[config.mk]
export PLATFORM = asap7
export DESIGN_NAME = imem_loader
export DESIGN_NICKNAME = d
export VERILOG_FILES = /design/src/rtl/imem_loader_pkg.sv /design/src/rtl/byte_packer.sv /design/src/rtl/imem_loader.sv
export SDC_FILE = /design/constraint.sdc
export NUM_CORES = 1
export LEC_CHECK = 0
export BUFFER_PORTS_ARGS = -buffer_cell BUFx2_ASAP7_75t_R
export CAP_MARGIN = 40
export CORE_MARGIN = 1.5
export CORE_UTILIZATION = 60
export CORNER = WC
export DETAILED_ROUTE_END_ITERATION = 8
export GPL_TIMING_DRIVEN = 0
export PLACE_DENSITY_LB_ADDON = 0.15
export SLEW_MARGIN = 20
export SYNTH_ARGS = -nofsm -noshare
export SYNTH_HDL_FRONTEND = slang
export SYNTH_SLANG_ARGS = --single-unit
[constraint.sdc]
# times in ps, capacitances in fF
create_clock -name clk -period 2490 [get_ports clk]
set_clock_uncertainty 5 [all_clocks]
set_input_delay 373.5 -clock clk [delete_from_list [all_inputs] [get_ports clk]]
set_output_delay 373.5 -clock clk [all_outputs]
set_load 1 [all_outputs]
[src/rtl/imem_loader_pkg.sv]
// Shared types and constants for the boot-time instruction-memory loader.
package imem_loader_pkg;
  typedef enum logic [2:0] {
    S_SYNC, S_LEN_HI, S_LEN_LO, S_DATA, S_CSUM, S_DONE, S_ERR
  } state_e;

  localparam logic [7:0] DEF_SYNC_BYTE = 8'hA5;
  localparam int         LEN_W         = 16;
endpackage

[src/rtl/byte_packer.sv]
// Big-endian byte-to-word assembler; emits a registered one-cycle word_valid
// and holds the completed word until the next one is finished.
module byte_packer #(
  parameter int W = 32
) (
  input  logic         clk,
  input  logic         rst,
  input  logic         clr,
  input  logic         shift,
  input  logic [7:0]   byte_in,
  output logic [1:0]   byte_cnt,
  output logic [W-1:0] word,
  output logic         word_valid
);
  logic [W-9:0] sr_q, sr_d;
  logic [1:0]   cnt_q, cnt_d;
  logic [W-1:0] word_q, word_d;
  logic         vld_q, vld_d;

  always_comb begin
    sr_d   = sr_q;
    cnt_d  = cnt_q;
    word_d = word_q;
    vld_d  = 1'b0;
    if (clr) begin
      sr_d  = '0;
      cnt_d = '0;
    end else if (shift) begin
      sr_d  = {sr_q[W-17:0], byte_in};
      cnt_d = cnt_q + 2'd1;
      // Separate output register so the word stays stable while the next one fills.
      if (cnt_q == 2'd3) begin
        word_d = {sr_q, byte_in};
        vld_d  = 1'b1;
      end
    end
  end

  always_ff @(posedge clk or posedge rst) begin
    if (rst) begin
      sr_q   <= '0;
      cnt_q  <= '0;
      word_q <= '0;
      vld_q  <= 1'b0;
    end else begin
      sr_q   <= sr_d;
      cnt_q  <= cnt_d;
      word_q <= word_d;
      vld_q  <= vld_d;
    end
  end

  assign byte_cnt   = cnt_q;
  assign word       = word_q;
  assign word_valid = vld_q;
endmodule

[src/rtl/imem_loader.sv]
// Framed, checksummed byte-stream loader for instruction memory; holds the CPU
// in reset until a frame has been written and its checksum verified.
module imem_loader
  import imem_loader_pkg::*;
#(
  parameter int               ADDR_W    = 10,
  parameter int               INSTR_W   = 32,
  parameter logic [ADDR_W-1:0] BASE_ADDR = 'h200,
  parameter logic [7:0]       SYNC_BYTE = DEF_SYNC_BYTE
) (
  input  logic               clk,
  input  logic               reset,
  input  logic               start,
  input  logic               in_valid,
  input  logic [7:0]         in_data,
  output logic               in_ready,
  output logic               imem_we,
  output logic [ADDR_W-1:0]  imem_addr,
  output logic [INSTR_W-1:0] imem_wdata,
  output logic               cpu_hold,
  output logic               done,
  output logic               error
);
  // Largest word count that fits between BASE_ADDR and the top of memory.
  localparam logic [LEN_W:0] MAX_WORDS = (LEN_W+1)'((1 << ADDR_W) - int'(BASE_ADDR));

  state_e            state_q, state_d;
  logic [LEN_W-1:0]  len_q, len_d, wcnt_q, wcnt_d, wcnt_inc, len_n;
  logic [7:0]        csum_q, csum_d;
  logic [ADDR_W-1:0] addr_q, addr_d;
  logic              done_q, done_d, error_q, error_d, hold_q, hold_d;
  logic              rdy_st, accept, pk_clr, pk_shift;
  logic [1:0]        byte_cnt;

  assign rdy_st   = (state_q != S_DONE) && (state_q != S_ERR);
  assign in_ready = rdy_st & ~start & ~reset;
  assign accept   = in_valid & in_ready;
  assign len_n    = {len_q[LEN_W-1:8], in_data};
  assign wcnt_inc = wcnt_q + LEN_W'(1);
  assign pk_shift = accept && (state_q == S_DATA);
  assign pk_clr   = start || (accept && (state_q == S_SYNC) && (in_data == SYNC_BYTE));

  always_comb begin
    state_d = state_q;
    len_d   = len_q;
    wcnt_d  = wcnt_q;
    csum_d  = csum_q;
    addr_d  = addr_q;
    done_d  = done_q;
    error_d = error_q;
    hold_d  = hold_q;
    if (start) begin
      state_d = S_SYNC;
      done_d  = 1'b0;
      error_d = 1'b0;
      hold_d  = 1'b1;
    end else if (accept) begin
      case (state_q)
        S_SYNC: if (in_data == SYNC_BYTE) begin
          state_d = S_LEN_HI;
          csum_d  = '0;
          wcnt_d  = '0;
        end
        S_LEN_HI: begin
          len_d[LEN_W-1:8] = in_data;
          csum_d  = csum_q ^ in_data;
          state_d = S_LEN_LO;
        end
        S_LEN_LO: begin
          len_d  = len_n;
          csum_d = csum_q ^ in_data;
          if ({1'b0, len_n} > MAX_WORDS) begin
            state_d = S_ERR;
            error_d = 1'b1;
          end else if (len_n == '0) state_d = S_CSUM;
          else                      state_d = S_DATA;
        end
        S_DATA: begin
          csum_d = csum_q ^ in_data;
          if (byte_cnt == 2'd3) begin
            addr_d = BASE_ADDR + wcnt_q[ADDR_W-1:0];
            wcnt_d = wcnt_inc;
            if (wcnt_inc == len_q) state_d = S_CSUM;
          end
        end
        S_CSUM: if (in_data == csum_q) begin
          state_d = S_DONE;
          done_d  = 1'b1;
          hold_d  = 1'b0;
        end else begin
          state_d = S_ERR;
          error_d = 1'b1;
        end
        default: ;
      endcase
    end
  end

  always_ff @(posedge clk or posedge reset) begin
    if (reset) begin
      state_q <= S_SYNC;
      len_q   <= '0;
      wcnt_q  <= '0;
      csum_q  <= '0;
      addr_q  <= BASE_ADDR;
      done_q  <= 1'b0;
      error_q <= 1'b0;
      hold_q  <= 1'b1;
    end else begin
      state_q <= state_d;
      len_q   <= len_d;
      wcnt_q  <= wcnt_d;
      csum_q  <= csum_d;
      addr_q  <= addr_d;
      done_q  <= done_d;
      error_q <= error_d;
      hold_q  <= hold_d;
    end
  end

  byte_packer #(.W(INSTR_W)) u_packer (
    .clk       (clk),
    .rst       (reset),
    .clr       (pk_clr),
    .shift     (pk_shift),
    .byte_in   (in_data),
    .byte_cnt  (byte_cnt),
    .word      (imem_wdata),
    .word_valid(imem_we)
  );

  assign imem_addr = addr_q;
  assign cpu_hold  = hold_q;
  assign done      = done_q;
  assign error     = error_q;
endmodule
Yosys cells after proc, flatten, opt, wreduce, memory -nomap -nowiden
Index checks and enable logic that the tools add are counted.
{ "word_totals": {"latch_bits": 0, "reg_bits": 115, "in_bits": 12, "output_inout_bits": 47, "ram_bits": 0, "mem_count": 0, "mem_bits_ro": 0} }
{ "op_classes": {"n_mul": 0, "eq_ne": 17, "add_sub_neg": 3, "mux": 34, "n_reduce_logical": 25, "order_cmp": 1, "bitwise": 7, "div": 0, "shifts": 0} }
{ "op_table": {"columns": ["cell", "n"], "rows": [
  ["2-to-1 mux 24 bit", 2],
  ["2-to-1 mux 16 bit", 2],
  ["one-hot mux 16 bit (2 select lines)", 1],
  ["2-to-1 mux 3 bit", 7],
  ["adder 16 x 1 -> 16 bit, second input constant", 1],
  ["equality test 16 bit", 1],
  ["> comparator 16 x 10 -> 1 bit, second input constant", 1],
  ["zero test 16 bit", 1],
  ["one-hot mux 8 bit (2 select lines)", 1],
  ["2-to-1 mux 1 bit", 15],
  ["one-hot mux 3 bit (5 select lines)", 1],
  ["!= test 3 bit, second input constant", 4],
  ["AND reduction 3 bit", 4],
  ["AND reduction 4 bit", 3],
  ["nonzero test 2 bit", 6],
  ["adder 10 bit, first input constant", 1],
  ["AND reduction 5 bit", 2],
  ["!= test 3 x 2 -> 1 bit, second input constant", 3],
  ["equality test 8 bit", 1],
  ["equality test 8 bit, second input constant", 1],
  ["2-to-1 mux 8 bit", 1],
  ["bitwise XOR 8 bit", 1],
  ["equality test 3 x 2 -> 1 bit, second input constant", 2],
  ["2-to-1 mux 2 bit", 3],
  ["other kinds (14)", 22]
]} }

Logic depth before layout (Yosys ltp)
Gate-level depths: netlist of run 1.
{ "depth": {"depth_word": 10, "depth_mapped": 12} }

Modules after synthesis
Synthesis of run 1 repeated with hierarchy kept, for this count alone.
{ "hier_totals": {"hier_cells": 676, "area_unflattened_um2": 95.572} }
{ "by_module_without_submodules": {"columns": ["mod", "cells_each", "area_per_inst_um2", "instances"], "rows": [
  ["imem_loader", 389, 53.611, 1],
  ["byte_packer", 287, 41.961, 1]
]} }

Worst setup path after synthesis of run 1
OpenSTA, ideal clock, no wires.
{ "synth_timing": {"path_kind": "in2reg", "start": "in in_data[1]", "end": "reg addr_q[6] (netlist: imem_addr[6])", "required_ps": 2450.7, "path_buffers": 3, "arrival_ps": 788.5, "setup_time_ps": 34.3, "path_stages": 9, "path_slack_ps": 1662.2, "cell_sequence": "BUFx2 OR4x1 OR3x1 AOI21x1 NAND2x1 INVx1 BUFx2 BUFx2 OA21x2"} }
{ "synth_lines": {"columns": ["item", "line", "text"], "rows": [
  ["start: declaration", "imem_loader.sv:15", "input logic [7:0] in_data,"],
  ["end signal: assignment", "imem_loader.sv:114", "addr_q <= addr_d;"],
  ["end: declaration", "imem_loader.sv:30", "logic [ADDR_W-1:0] addr_q, addr_d;"]
]} }

Worst setup path after layout of run 1
{ "layout_timing": {"start": "in start", "end": "out in_ready"} }
{ "layout_via": {"elab_chain_cells": 3} }
{ "layout_lines": {"columns": ["item", "line", "text"], "rows": [
  ["start: declaration", "imem_loader.sv:13", "input logic start,"],
  ["inverter 1 bit (no line)", null, null],
  ["bitwise AND 1 bit (2 in series)", "imem_loader.sv:36", "assign in_ready = rdy_st & ~start & ~reset;"],
  ["end: declaration", "imem_loader.sv:16", "output logic in_ready,"]
]} }
Every way passes these cells.

==> results of run 1 <==
==> cell usage in the layout (no fill, tap or decap), types with 2 or more instances in the layout <==
master and instances:
XNOR2x2_ASAP7_75t_R 17, OAI21x1_ASAP7_75t_R 8, INVx5_ASAP7_75t_R 6, OR5x1_ASAP7_75t_R 3, AND5x1_ASAP7_75t_R 5, OR2x2_ASAP7_75t_R 9
AND4x1_ASAP7_75t_R 4, AND3x1_ASAP7_75t_R 16, INVx1_ASAP7_75t_R 79, BUFx4f_ASAP7_75t_R 3, BUFx16f_ASAP7_75t_R 3, CKINVDCx5p33_ASAP7_75t_R 2
NOR3x1_ASAP7_75t_R 5, TIEHIx1_ASAP7_75t_R 115, OA21x2_ASAP7_75t_R 76, OA211x2_ASAP7_75t_R 5, BUFx2_ASAP7_75t_R 99, BUFx6f_ASAP7_75t_R 4
AO21x1_ASAP7_75t_R 48, AND2x2_ASAP7_75t_R 9, NAND2x1_ASAP7_75t_R 66, OR3x1_ASAP7_75t_R 21, NOR2x1_ASAP7_75t_R 24, OR4x1_ASAP7_75t_R 10
XOR2x2_ASAP7_75t_R 11, DFFASRHQNx1_ASAP7_75t_R 115, OAI22x1_ASAP7_75t_R 26, INVx3_ASAP7_75t_R 2, AO32x1_ASAP7_75t_R 9, XNOR2x1_ASAP7_75t_R 3
BUFx10_ASAP7_75t_R 19, AOI21x1_ASAP7_75t_R 9
==> stage by stage <==
stage	cells	setup slack, ps	cell area, sq um	hold slack, ps
2_1_floorplan	755	1409	97.89	74.98
6_report	930	1617	110.7	80.14
3_3_place_gp	895	1200	104.2	79.76
3_5_place_dp	898	1586	105.2	80.83
4_1_cts	930	1616	110.7	80.66
5_1_grt	930	1612	110.7	82.78
==> power by group through the flow <==
stage	Sequential, mW	Combinational, mW	Clock [mW]
after global routing	0.0325	0.0130	0.0503
after floorplan	0.0327	0.0103	0
final	0.0323	0.0124	0.0486
after global placement	0.0330	0.0117	0
after CTS	0.0323	0.0123	0.0488
after detailed placement	0.0330	0.0123	0
==> kinds of logic after synthesis <==
| logic type | Yosys count | synth area share (%) |
|---|---|---|
| AOI/OAI and AO/OA | 185 | 21.67 |
| and+or+nand+nor | 173 | 17.23 |
| buffers and inverters | 135 | 8.537 |
| DFF | 115 | 46.92 |
| xor gates and xnor gates | 32 | 5.587 |
| other | 1 | 0.04708 |
==> final timing paths <==
kind	to	slack, ps	cells after the start
worst max-delay path	in_ready	1617	4
worst min-delay path	imem_addr[8]$_DFFE_PP0P_	80	1
worst max register to register	u_packer.sr_q[3]$_DFFE_PP0P_	1840	10
worst min register to register	imem_addr[8]$_DFFE_PP0P_	80	1
max in group asynchronous	imem_addr[9]$_DFFE_PP1P_	1987	5
min in group asynchronous	state_q[2]$_DFFE_PP0P_	267	2
==> registers in the layout (all words and copies together) (netlist names) <==
register and cells:
cpu_hold 1, u_packer.word 32, u_packer.sr_q 24, done 1, u_packer.byte_cnt 2, csum_q 8, wcnt_q 16, state_q 3
imem_addr 10, error 1, len_q 16, u_packer.word_valid 1
==> per-layer routing <==
| metal | track usage [%] | vias to the layer above |
|---|---|---|
| M5 | 2.303 | 0 |
| M1 | - | 2383 |
| M7 | 0 | - |
| M4 | 2.663 | 50 |
| M2 | 22.56 | 3645 |
| M3 | 19.25 | 428 |
| M6 | 0 | 0 |
==> worst max-delay path, stage by stage <==
cell and delay [ps]:
BUFx2_ASAP7_75t_R 34, NOR2x1_ASAP7_75t_R 26, OA21x2_ASAP7_75t_R 30, BUFx2_ASAP7_75t_R 30
==> layout make-up <==
type / count / area [sq um]
multi-input cells: 390 / 41.33
clock buffers: 21 / 4.053
well taps: 90 / 2.624
flip-flops and latches: 115 / 43.59
clock inverters: 11 / 1.516
inverters: 80 / 3.543
repair buffers: 53 / 4.607
tie cells: 115 / 5.030
fillers: 740 / 40.17
plain buffers: 55 / 4.432
==> synth_stat cells, types with 4 or more instances <==
library cell and instances:
AO32x1_ASAP7_75t_R 9, DFFASRHQNx1_ASAP7_75t_R 115, AND2x2_ASAP7_75t_R 9, OAI22x1_ASAP7_75t_R 26, XOR2x2_ASAP7_75t_R 11, OAI21x1_ASAP7_75t_R 8, NAND2x1_ASAP7_75t_R 66, OA21x2_ASAP7_75t_R 76
OR2x2_ASAP7_75t_R 9, OR4x1_ASAP7_75t_R 10, BUFx2_ASAP7_75t_R 48, AOI21x1_ASAP7_75t_R 9, AND4x1_ASAP7_75t_R 4, NOR3x1_ASAP7_75t_R 5, AND3x1_ASAP7_75t_R 16, AO21x1_ASAP7_75t_R 48
AND5x1_ASAP7_75t_R 5, NOR2x1_ASAP7_75t_R 24, INVx1_ASAP7_75t_R 80, XNOR2x2_ASAP7_75t_R 17, OR3x1_ASAP7_75t_R 21, OA211x2_ASAP7_75t_R 5, BUFx6f_ASAP7_75t_R 4
==> flow_summary.rst, run 1 <==
.. list-table::
   :header-rows: 1

   * - Metric
     - Value
   * - Critical Path Source Type
     - primary input
   * - Post-CTS Hold Fix Bufs
     - 0
   * - Maximum level of the CTS H-tree
     - 4
   * - Num Clock Sinks
     - 115
   * - Count of mapped cells out of synthesis
     - 641
   * - Longest Clk Path Bufs
     - 2
   * - TritonCTS clock tree
     - done
   * - Initial detailed-routing violation count
     - 178
   * - Height of the chip
     - 15.44 microns
   * - I/O Buffers
     - 50
   * - Comb pwr share
     - 13.3%
   * - Part of the total power dissipated in the clock network
     - 52.1%
   * - Final Routed Wirelength
     - 1.856 mm
   * - Clock root buffer
     - BUFx4_ASAP7_75t_R
   * - Area of the placeable core
     - 150.9 sq um
   * - Power share of the sequential group
     - 34.6%
   * - Total routed wire length on the M2 layer
     - 686 microns
   * - Path type of the worst min-delay path
     - reg2reg
   * - Crit Reg-Reg Startpoint
     - state_q[0]$_DFFE_PP0P_
   * - Remaining global-route overflow
     - 0
   * - Fraction of layout cells with a size suffix above 1
     - 32.14%
   * - Horiz. Die Dim
     - 15.44 microns
   * - Number of global-route vias before repair
     - 5879
   * - Actual slew at the worst max-slew pin
     - 111.5 ps
   * - Share of flip-flops with an asynchronous set or reset
     - 100.0%
   * - Leakage
     - 1276 nW
   * - Mean post-synth cell area
     - 0.1449 sq um
   * - Area of the die
     - 238.5 sq um
   * - Vias
     - 6506
   * - Hold Crit Start
     - imem_addr[8]$_DFFE_PP0P_
   * - Utilization of the core after routing
     - 73.38%
   * - CP Data Required Time
     - 2112 ps
   * - Initial core utilization
     - 61.57%
   * - Reported net switching power
     - 0.02782 mW
   * - Most used flip-flop cell after synthesis
     - DFFASRHQNx1_ASAP7_75t_R
   * - Flip-flop and latch count after synthesis
     - 115
   * - Switching power share of the total
     - 29.79%
   * - Status
     - finished clean
   * - Sum of negative setup slack
     - 0 ps
   * - Crit. End Element
     - primary output
   * - Share of the synthesized area in the top cell type
     - 46.92%
   * - Insertion delay of the later-clocked pin in the worst-skew pair
     - 123 ps
   * - CTS buffer count
     - 17
   * - MaxCap Viol Count
     - 0
   * - Source of the critical timing path
     - start
   * - Number of nets still failing antenna checks after routing
     - 0
   * - Overall power of the completed layout
     - 0.09337 mW
   * - Number of top-level design ports
     - 59
   * - Number of instances resized during post-cts repair
     - 0
   * - Drt wl/cell
     - 1.996 microns
   * - Total internal power
     - 0.06428 mW
   * - Final critical path time including I/O delays and setup
     - 873.2 ps
   * - Clock-pin slew on the worst setup and hold paths
     - 22 ps
   * - Final-report max-slew violation count
     - 0
   * - Number of setup violations in the final report
     - 0
   * - Crit Path Category
     - in2out
   * - Routed wire length on M4
     - 196 microns
   * - Area grow syn2layout
     - 19.19%
   * - Overall global routing resource usage
     - 9.591%
   * - Maximum clock frequency
     - 1145 MHz
   * - Placer's final routability congestion estimate
     - 0.5253
   * - Final nets
     - 839
   * - Part of the cycle the worst path needs
     - 35.07%
   * - Post-synthesis cell type with the largest combined area
     - DFFASRHQNx1_ASAP7_75t_R
   * - Largest net degree at the start of global routing
     - 34
   * - Via density per instance
     - 6.996
   * - Hpwl dp
     - 1.384 mm
   * - Total power per unit cell area
     - 843.2 nW/um^2
   * - Sequential area share after synthesis
     - 46.92%
   * - Wire length of the first global-routing pass
     - 2.996 mm
   * - Peak supply drop
     - 376.1 uV
   * - Total number of yosys warnings
     - 1
   * - Most area-consuming cells after synthesis
     - DFFASRHQNx1_ASAP7_75t_R 47%, OA21x2_ASAP7_75t_R 8.3%, NAND2x1_ASAP7_75t_R 6.2%
   * - Distinct cells, synth
     - 33
   * - RSZ-0062 raised after global routing
     - no
   * - Cell area after synthesis
     - 92.90 sq um
   * - Relative slew slack
     - 65.16%
   * - Maximum fanout along the worst path
     - 6
   * - Post-CTS Repair Setup Buffers
     - 0
   * - M3 Wirelength
     - 935 microns
   * - Hold Fails Final Rpt
     - 0
   * - Critical path arrival
     - 495 ps
   * - Router iterations before antenna repair
     - 4
   * - Remaining DRCs
     - 0
   * - Antenna diode count
     - 0
   * - Uppermost routed layer
     - M5
   * - Row Count
     - 45
Note: power is estimated with default switching activity, not from simulation.
==> inputs of run 2 (changes only) <==
CORE_UTILIZATION = 55   (was 60)
clock period = 720 ps   (was 2490 ps; I/O delays follow)
==> run 2 against run 1 <==
Compared with the run above:
- power rose to 3.4 times the previous value
- routed wire length fell by 0.16%
- critical path depth up 6
- clock power increased to 3.5 times the previous value
- count of clock-buffer cells in the layout is 3 higher
- critical endpoint is now u_packer.sr_q[3]$_DFFE_PP0P_
- largest power group unchanged
==> flow_summary.rst, run 2 (same netlist as run 1, synthesis figures left out) <==
.. list-table::
   :header-rows: 1

   * - Metric
     - Value
   * - Final critical path time including I/O delays and setup
     - 651.1 ps
   * - Worst hold-check slack
     - 27.01 ps
   * - Peak supply drop
     - 1421 uV
   * - Source of the critical timing path
     - state_q[0]$_DFFE_PP0P_
   * - Drt wl/cell
     - 1.982 microns
   * - Cell Chain, Critical Path
     - XNOR2x2 -> OA211x2 -> BUFx2 -> NAND2x1 -> OR3x1 -> BUFx2 -> NAND2x1 -> BUFx2 -> NOR2x1 -> AO21x1
   * - RSZ-0062 raised after global routing
     - no
   * - Hold Crit Start
     - start
   * - Max reg flops
     - 32
   * - Fraction of layout cells with a size suffix above 1
     - 32.22%
   * - Count of cell instances traversed by the critical path
     - 10
   * - MaxCap Viol Count
     - 0
   * - Number of instances resized during post-cts repair
     - 0
   * - Cell depth of the worst hold path
     - 3
   * - Cells on worst reg2reg path
     - 10
   * - Num Clock Sinks
     - 115
   * - Initial core utilization
     - 56.49%
   * - Final-report max-slew violation count
     - 0
   * - Path type of the worst min-delay path
     - in2reg
   * - I/O Buffers
     - 50
   * - Via density per instance
     - 6.941
   * - Area of the placeable core
     - 164.5 sq um
   * - Maximum fanout along the worst path
     - 10
   * - Row Count
     - 47
   * - Height of the chip
     - 16.00 microns
   * - Total power per unit cell area
     - 2904 nW/um^2
   * - Crit. End Element
     - flop
   * - CTS buffer count
     - 17
   * - Final Routed Wirelength
     - 1.853 mm
   * - Placer's final routability congestion estimate
     - 0.5304
   * - Post-route setup slack
     - 68.87 ps
   * - Dominant cell type by count on the critical path
     - BUFx2_ASAP7_75t_R
   * - Router iterations before antenna repair
     - 4
   * - Number of cells after detailed placement
     - 901
   * - Remaining global-route overflow
     - 0
   * - Antenna diode count
     - 0
   * - Remaining DRCs
     - 0
   * - Placed standard-cell area
     - 105.2 sq um
   * - Overall global routing resource usage
     - 8.902%
   * - Clock-pin slew on the worst setup and hold paths
     - 21 ps
   * - Leading cell types in the layout, fill and taps excluded
     - 115 x DFFASRHQNx1_ASAP7_75t_R, 115 x TIEHIx1_ASAP7_75t_R, 102 x BUFx2_ASAP7_75t_R, 79 x INVx1_ASAP7_75t_R, 76 x OA21x2_ASAP7_75t_R
   * - TritonCTS clock tree
     - done
   * - Count of buffering cells on the critical path with inverters included
     - 3
   * - Maximum clock frequency
     - 1536 MHz
   * - Relative slew slack
     - 60.98%
   * - Initial detailed-routing violation count
     - 178
   * - Number of inserted filler cells in the final layout
     - 853
   * - Critical path's largest stage delay
     - 114 ps
   * - Area grow syn2layout
     - 19.08%
   * - Fin cells
     - 935
   * - Post-placement setup slack
     - 79.86 ps
   * - Hpwl dp
     - 1.384 mm
   * - Horiz. Die Dim
     - 16.00 microns
   * - Kind of cell adding the most delay to the critical path
     - simple AND/OR/NAND/NOR gates
   * - Critical Path Source Type
     - flop
   * - Number of top-level design ports
     - 59
   * - Maximum level of the CTS H-tree
     - 4
   * - Overall power of the completed layout
     - 0.3213 mW
   * - Actual slew at the worst max-slew pin
     - 124.9 ps
   * - Sum of negative setup slack
     - 0 ps
   * - CP Data Required Time
     - 826 ps
   * - Hold Fails Final Rpt
     - 0
   * - Number of global-route vias before repair
     - 5967
   * - Critical path arrival
     - 757 ps
   * - Crit Reg-Reg Startpoint
     - state_q[0]$_DFFE_PP0P_
   * - Wire length of the first global-routing pass
     - 2.998 mm
   * - Status
     - finished clean
   * - Utilization of the core after routing
     - 67.27%
   * - Standard cell with the maximum stage delay on the critical path
     - DFFASRHQNx1_ASAP7_75t_R
   * - Number of setup violations in the final report
     - 0
   * - Longest Clk Path Bufs
     - 2
   * - Vias
     - 6490
   * - Part of the cycle the worst path needs
     - 90.44%
   * - Insertion delay of the later-clocked pin in the worst-skew pair
     - 122 ps
   * - Final nets
     - 840
   * - Clock root buffer
     - BUFx4_ASAP7_75t_R
   * - Crit Path Category
     - reg2reg
   * - Number of nets still failing antenna checks after routing
     - 0
   * - Area of the die
     - 255.9 sq um
   * - Largest net degree at the start of global routing
     - 48
   * - Post-route standard cell area excluding fillers
     - 110.6 sq um
   * - Leakage
     - 1279 nW
==> run 2: cell count changes in the layout (fill, tap and decap cells not counted) <==
cell | previous run | this run
INVx6_ASAP7_75t_R | 1 | 3
BUFx8_ASAP7_75t_R | 0 | 2
CKINVDCx5p33_ASAP7_75t_R | 2 | 0
INVx3_ASAP7_75t_R | 2 | 1
BUFx16f_ASAP7_75t_R | 3 | 0
INVx5_ASAP7_75t_R | 6 | 3
INVx4_ASAP7_75t_R | 1 | 2
BUFx2_ASAP7_75t_R | 99 | 102
BUFx24_ASAP7_75t_R | 0 | 2
==> run 2: path summary, 6_finish.rpt <==
path	slack, ps	end
worst min-delay path	27	done$_DFFE_PP0P_
worst min register to register	79	done$_DFFE_PP0P_
worst max-delay path	69	u_packer.sr_q[3]$_DFFE_PP0P_
worst max register to register	69	u_packer.sr_q[3]$_DFFE_PP0P_
max in group asynchronous	484	imem_addr[9]$_DFFE_PP1P_
min in group asynchronous	29	u_packer.word[4]$_DFFE_PP0P_
==> run 2: layer usage <==
metal	GRT usage, %	up-vias	routed length [microns]
M1	-	2385	-
M2	21.12	3655	709
M3	17.63	413	929
M4	2.922	37	183
M5	1.823	0	31
M6	0	0	0
M7	0	-	0
==> run 2: area by class of cell <==
cell class	instances	area (sq um)	share of cell area [%]
sequential	115	43.59	39.40
multi-input combinational	390	41.33	37.36
tie	115	5.030	4.547
timing repair buffer	54	4.666	4.217
clock buffer	24	4.476	4.046
buffer	55	4.432	4.006
inverter	80	3.572	3.229
tap	94	2.741	2.478
clock inverter	8	0.7873	0.7117
==> run 2: what timing repair did <==
| action | in CTS | in global routing |
|---|---|---|
| hold buffers | 0 | 2 |
| setup buffers | 0 | 0 |
| endpoints found under the hold margin | 0 | 18 |
| setup endpoints to repair | 0 | 0 |
==> run 2: power breakdown <==
part	internal, mW	switching [mW]
Sequential	0.104	0.00672
Combinational	0.0195	0.0202
Clock	0.105	0.0646
Total	0.228	0.0915
==> run 2: worst register-to-register path: cells and delay by family, from the launching register on <==
kind | cells | stage delay, ps
compound gates | 2 | 77
simple gates | 4 | 196
flops | 1 | 114
buf+inv | 3 | 187
xor+xnor | 1 | 62
==> inputs of run 3 (changes only) <==
==> constraint.sdc (replaced) <==
# times in ps, capacitances in fF
create_clock -name clk -period 720 [get_ports clk]
set_clock_uncertainty 5 [all_clocks]
set_input_delay 72 -clock clk [delete_from_list [all_inputs] [get_ports clk]]
set_output_delay 72 -clock clk [all_outputs]
set_load 1 [all_outputs]
==> run 3 against run 2 <==
Compared with the run above:
- setup slack better by 2.5 ps
- die area stayed put
- final cell count up 1.1%
- hold slack worse by 17 ps
- power rose by 0.24%
- register-to-register slack improved by 3 ps
- via count up 0.49%
- global-route usage barely moved
- first-iteration DRC count shrank 14%
- fmax increased by 0.39%
- largest cell class unchanged
==> flow_summary.rst, run 3 (same netlist as run 1, synthesis figures left out) <==
.. list-table::
   :header-rows: 1

   * - Metric
     - Value
   * - TritonCTS clock tree
     - done
   * - Initial detailed-routing violation count
     - 153
   * - Remaining global-route overflow
     - 0
   * - Total routed wire length on the M2 layer
     - 706 microns
   * - Post-CTS Repair Setup Buffers
     - 0
   * - Crit Path Category
     - reg2reg
   * - Cell depth of the worst hold path
     - 3
   * - Leading cell types in the layout, fill and taps excluded
     - 115 x DFFASRHQNx1_ASAP7_75t_R, 115 x TIEHIx1_ASAP7_75t_R, 112 x BUFx2_ASAP7_75t_R, 79 x INVx1_ASAP7_75t_R, 76 x OA21x2_ASAP7_75t_R
   * - Status
     - finished clean
   * - M3 Wirelength
     - 937 microns
   * - Via density per instance
     - 6.902
   * - Endpoint of the worst register-to-register path
     - u_packer.sr_q[3]$_DFFE_PP0P_
   * - Cells on worst reg2reg path
     - 10
   * - Placer's final routability congestion estimate
     - 0.5304
   * - Row Count
     - 47
   * - RSZ-0062 raised after global routing
     - no
   * - Number of setup violations in the final report
     - 0
   * - Area grow syn2layout
     - 19.87%
   * - Maximum clock frequency
     - 1542 MHz
   * - Actual slew at the worst max-slew pin
     - 122.1 ps
   * - Wire length of the first global-routing pass
     - 3.013 mm
   * - Hpwl dp
     - 1.384 mm
   * - Remaining DRCs
     - 0
   * - Critical Path Source Type
     - flop
   * - Num Clock Sinks
     - 115
   * - Leakage
     - 1289 nW
   * - Overall global routing resource usage
     - 8.942%
   * - Final-report max-slew violation count
     - 0
   * - Hold Fails Final Rpt
     - 0
   * - Initial core utilization
     - 56.49%
   * - Number of nets still failing antenna checks after routing
     - 0
   * - Number of instances resized during post-cts repair
     - 0
   * - Number of inserted filler cells in the final layout
     - 838
   * - Vias
     - 6522
   * - Antenna diode count
     - 0
   * - Maximum fanout along the worst path
     - 10
   * - Final Routed Wirelength
     - 1.863 mm
   * - Peak supply drop
     - 1420 uV
   * - MaxCap Viol Count
     - 0
   * - CTS buffer count
     - 17
   * - Sum of negative setup slack
     - 0 ps
   * - Routed wire length on M4
     - 185 microns
   * - Utilization of the core after routing
     - 67.71%
   * - Setup slack of the most critical reg-to-reg path
     - 71 ps
   * - Number of top-level design ports
     - 59
   * - Area of the placeable core
     - 164.5 sq um
   * - Area of the die
     - 255.9 sq um
   * - Fraction of layout cells with a size suffix above 1
     - 33.02%
   * - Crit Reg-Reg Startpoint
     - state_q[0]$_DFFE_PP0P_
   * - CP Data Required Time
     - 826 ps
   * - Clock-pin slew on the worst setup and hold paths
     - 21 ps
   * - Relative slew slack
     - 61.86%
   * - Crit. End Element
     - flop
   * - Height of the chip
     - 16.00 microns
   * - Number of global-route vias before repair
     - 6012
   * - Hold Crit Start
     - start
   * - Worst-case hold path end point
     - cpu_hold$_DFFE_PP1P_
   * - Final nets
     - 850
   * - Max reg flops
     - 32
   * - Insertion delay of the later-clocked pin in the worst-skew pair
     - 123 ps
   * - Part of the cycle the worst path needs
     - 90.08%
   * - Maximum level of the CTS H-tree
     - 4
   * - Horiz. Die Dim
     - 16.00 microns
   * - Drt wl/cell
     - 1.971 microns
   * - Total power per unit cell area
     - 2892 nW/um^2
   * - Router iterations before antenna repair
     - 4
   * - Path type of the worst min-delay path
     - in2reg
   * - Critical path arrival
     - 755 ps
   * - I/O Buffers
     - 50
   * - Overall power of the completed layout
     - 0.3220 mW
   * - Largest net degree at the start of global routing
     - 48
   * - Longest Clk Path Bufs
     - 2
   * - Clock root buffer
     - BUFx4_ASAP7_75t_R
   * - Final critical path time including I/O delays and setup
     - 648.6 ps
==> run 3: changes by cell type in the layout (fill, tap and decap cells not counted) <==
cell,change
BUFx2_ASAP7_75t_R,+10
==> run 3: power breakdown <==
part	total [mW]	switching [mW]	internal, mW	leakage, nW
combinational	0.0414	0.0204	0.0201	942
sequential	0.111	0.00673	0.104	243
clock	0.169	0.0647	0.105	104
total	0.322	0.0918	0.229	1290
==> run 3: cell type report <==
class                      count  area [sq um]  share of cell area, %
clock inverter                 8        0.7873                 0.7070
multi-input combinational    390         41.33                  37.12
buffer                        55         4.432                  3.980
timing repair buffer          64         5.395                  4.844
inverter                      80         3.572                  3.208
sequential                   115         43.59                  39.15
tie                          115         5.030                  4.517
tap                           94         2.741                  2.461
clock buffer                  24         4.476                  4.019
==> run 3: metal layers <==
metal,vias up,share of wire [%],track usage (%)
M1,2405,-,-
M6,0,0,0
M4,40,9.9,2.832
M5,0,1.8,1.823
M2,3674,38,21.17
M3,403,50,17.83
M7,-,0,0
==> run 3: what timing repair did <==
item / 4_1_cts / 5_1_grt
endpoints found under the setup margin: 0 / 0
hold buffers: 10 / 2
endpoints found under the hold margin: 39 / 6
==> run 3: worst max-delay path by stage <==
stage	start	endpoint	slack (ps)
after floorplan	wcnt_q[1]$_DFFE_PP0P_	state_q[0]$_DFFE_PP0P_	126
after global placement	state_q[0]$_DFFE_PP0P_	u_packer.sr_q[3]$_DFFE_PP0P_	86
after detailed placement	state_q[0]$_DFFE_PP0P_	u_packer.sr_q[1]$_DFFE_PP0P_	81
after CTS	state_q[0]$_DFFE_PP0P_	u_packer.sr_q[3]$_DFFE_PP0P_	71
after global routing	state_q[0]$_DFFE_PP0P_	u_packer.word[12]$_DFFE_PP0P_	50
final	state_q[0]$_DFFE_PP0P_	u_packer.sr_q[3]$_DFFE_PP0P_	71
==> run 3: critical path, stage by stage, from the launching register on <==
cell and delay [ps]:
DFFASRHQNx1_ASAP7_75t_R 114, XNOR2x2_ASAP7_75t_R 61, OA211x2_ASAP7_75t_R 40, BUFx2_ASAP7_75t_R 43, NAND2x1_ASAP7_75t_R 32, OR3x1_ASAP7_75t_R 50, BUFx2_ASAP7_75t_R 56, NAND2x1_ASAP7_75t_R 80
BUFx2_ASAP7_75t_R 85, NOR2x1_ASAP7_75t_R 29, AO21x1_ASAP7_75t_R 36
==> run 3: through the flow <==
stage	instances	cell area (sq um)	worst slack, ps	hold WS, ps
global placement	899	104.3	86.36	79.68
floorplan	755	97.90	125.7	55.94
CTS	943	111.2	70.75	0.1971
global route	945	111.4	50.48	5.589
finish	945	111.4	71.42	9.861
detailed placement	901	105.2	80.62	79.97
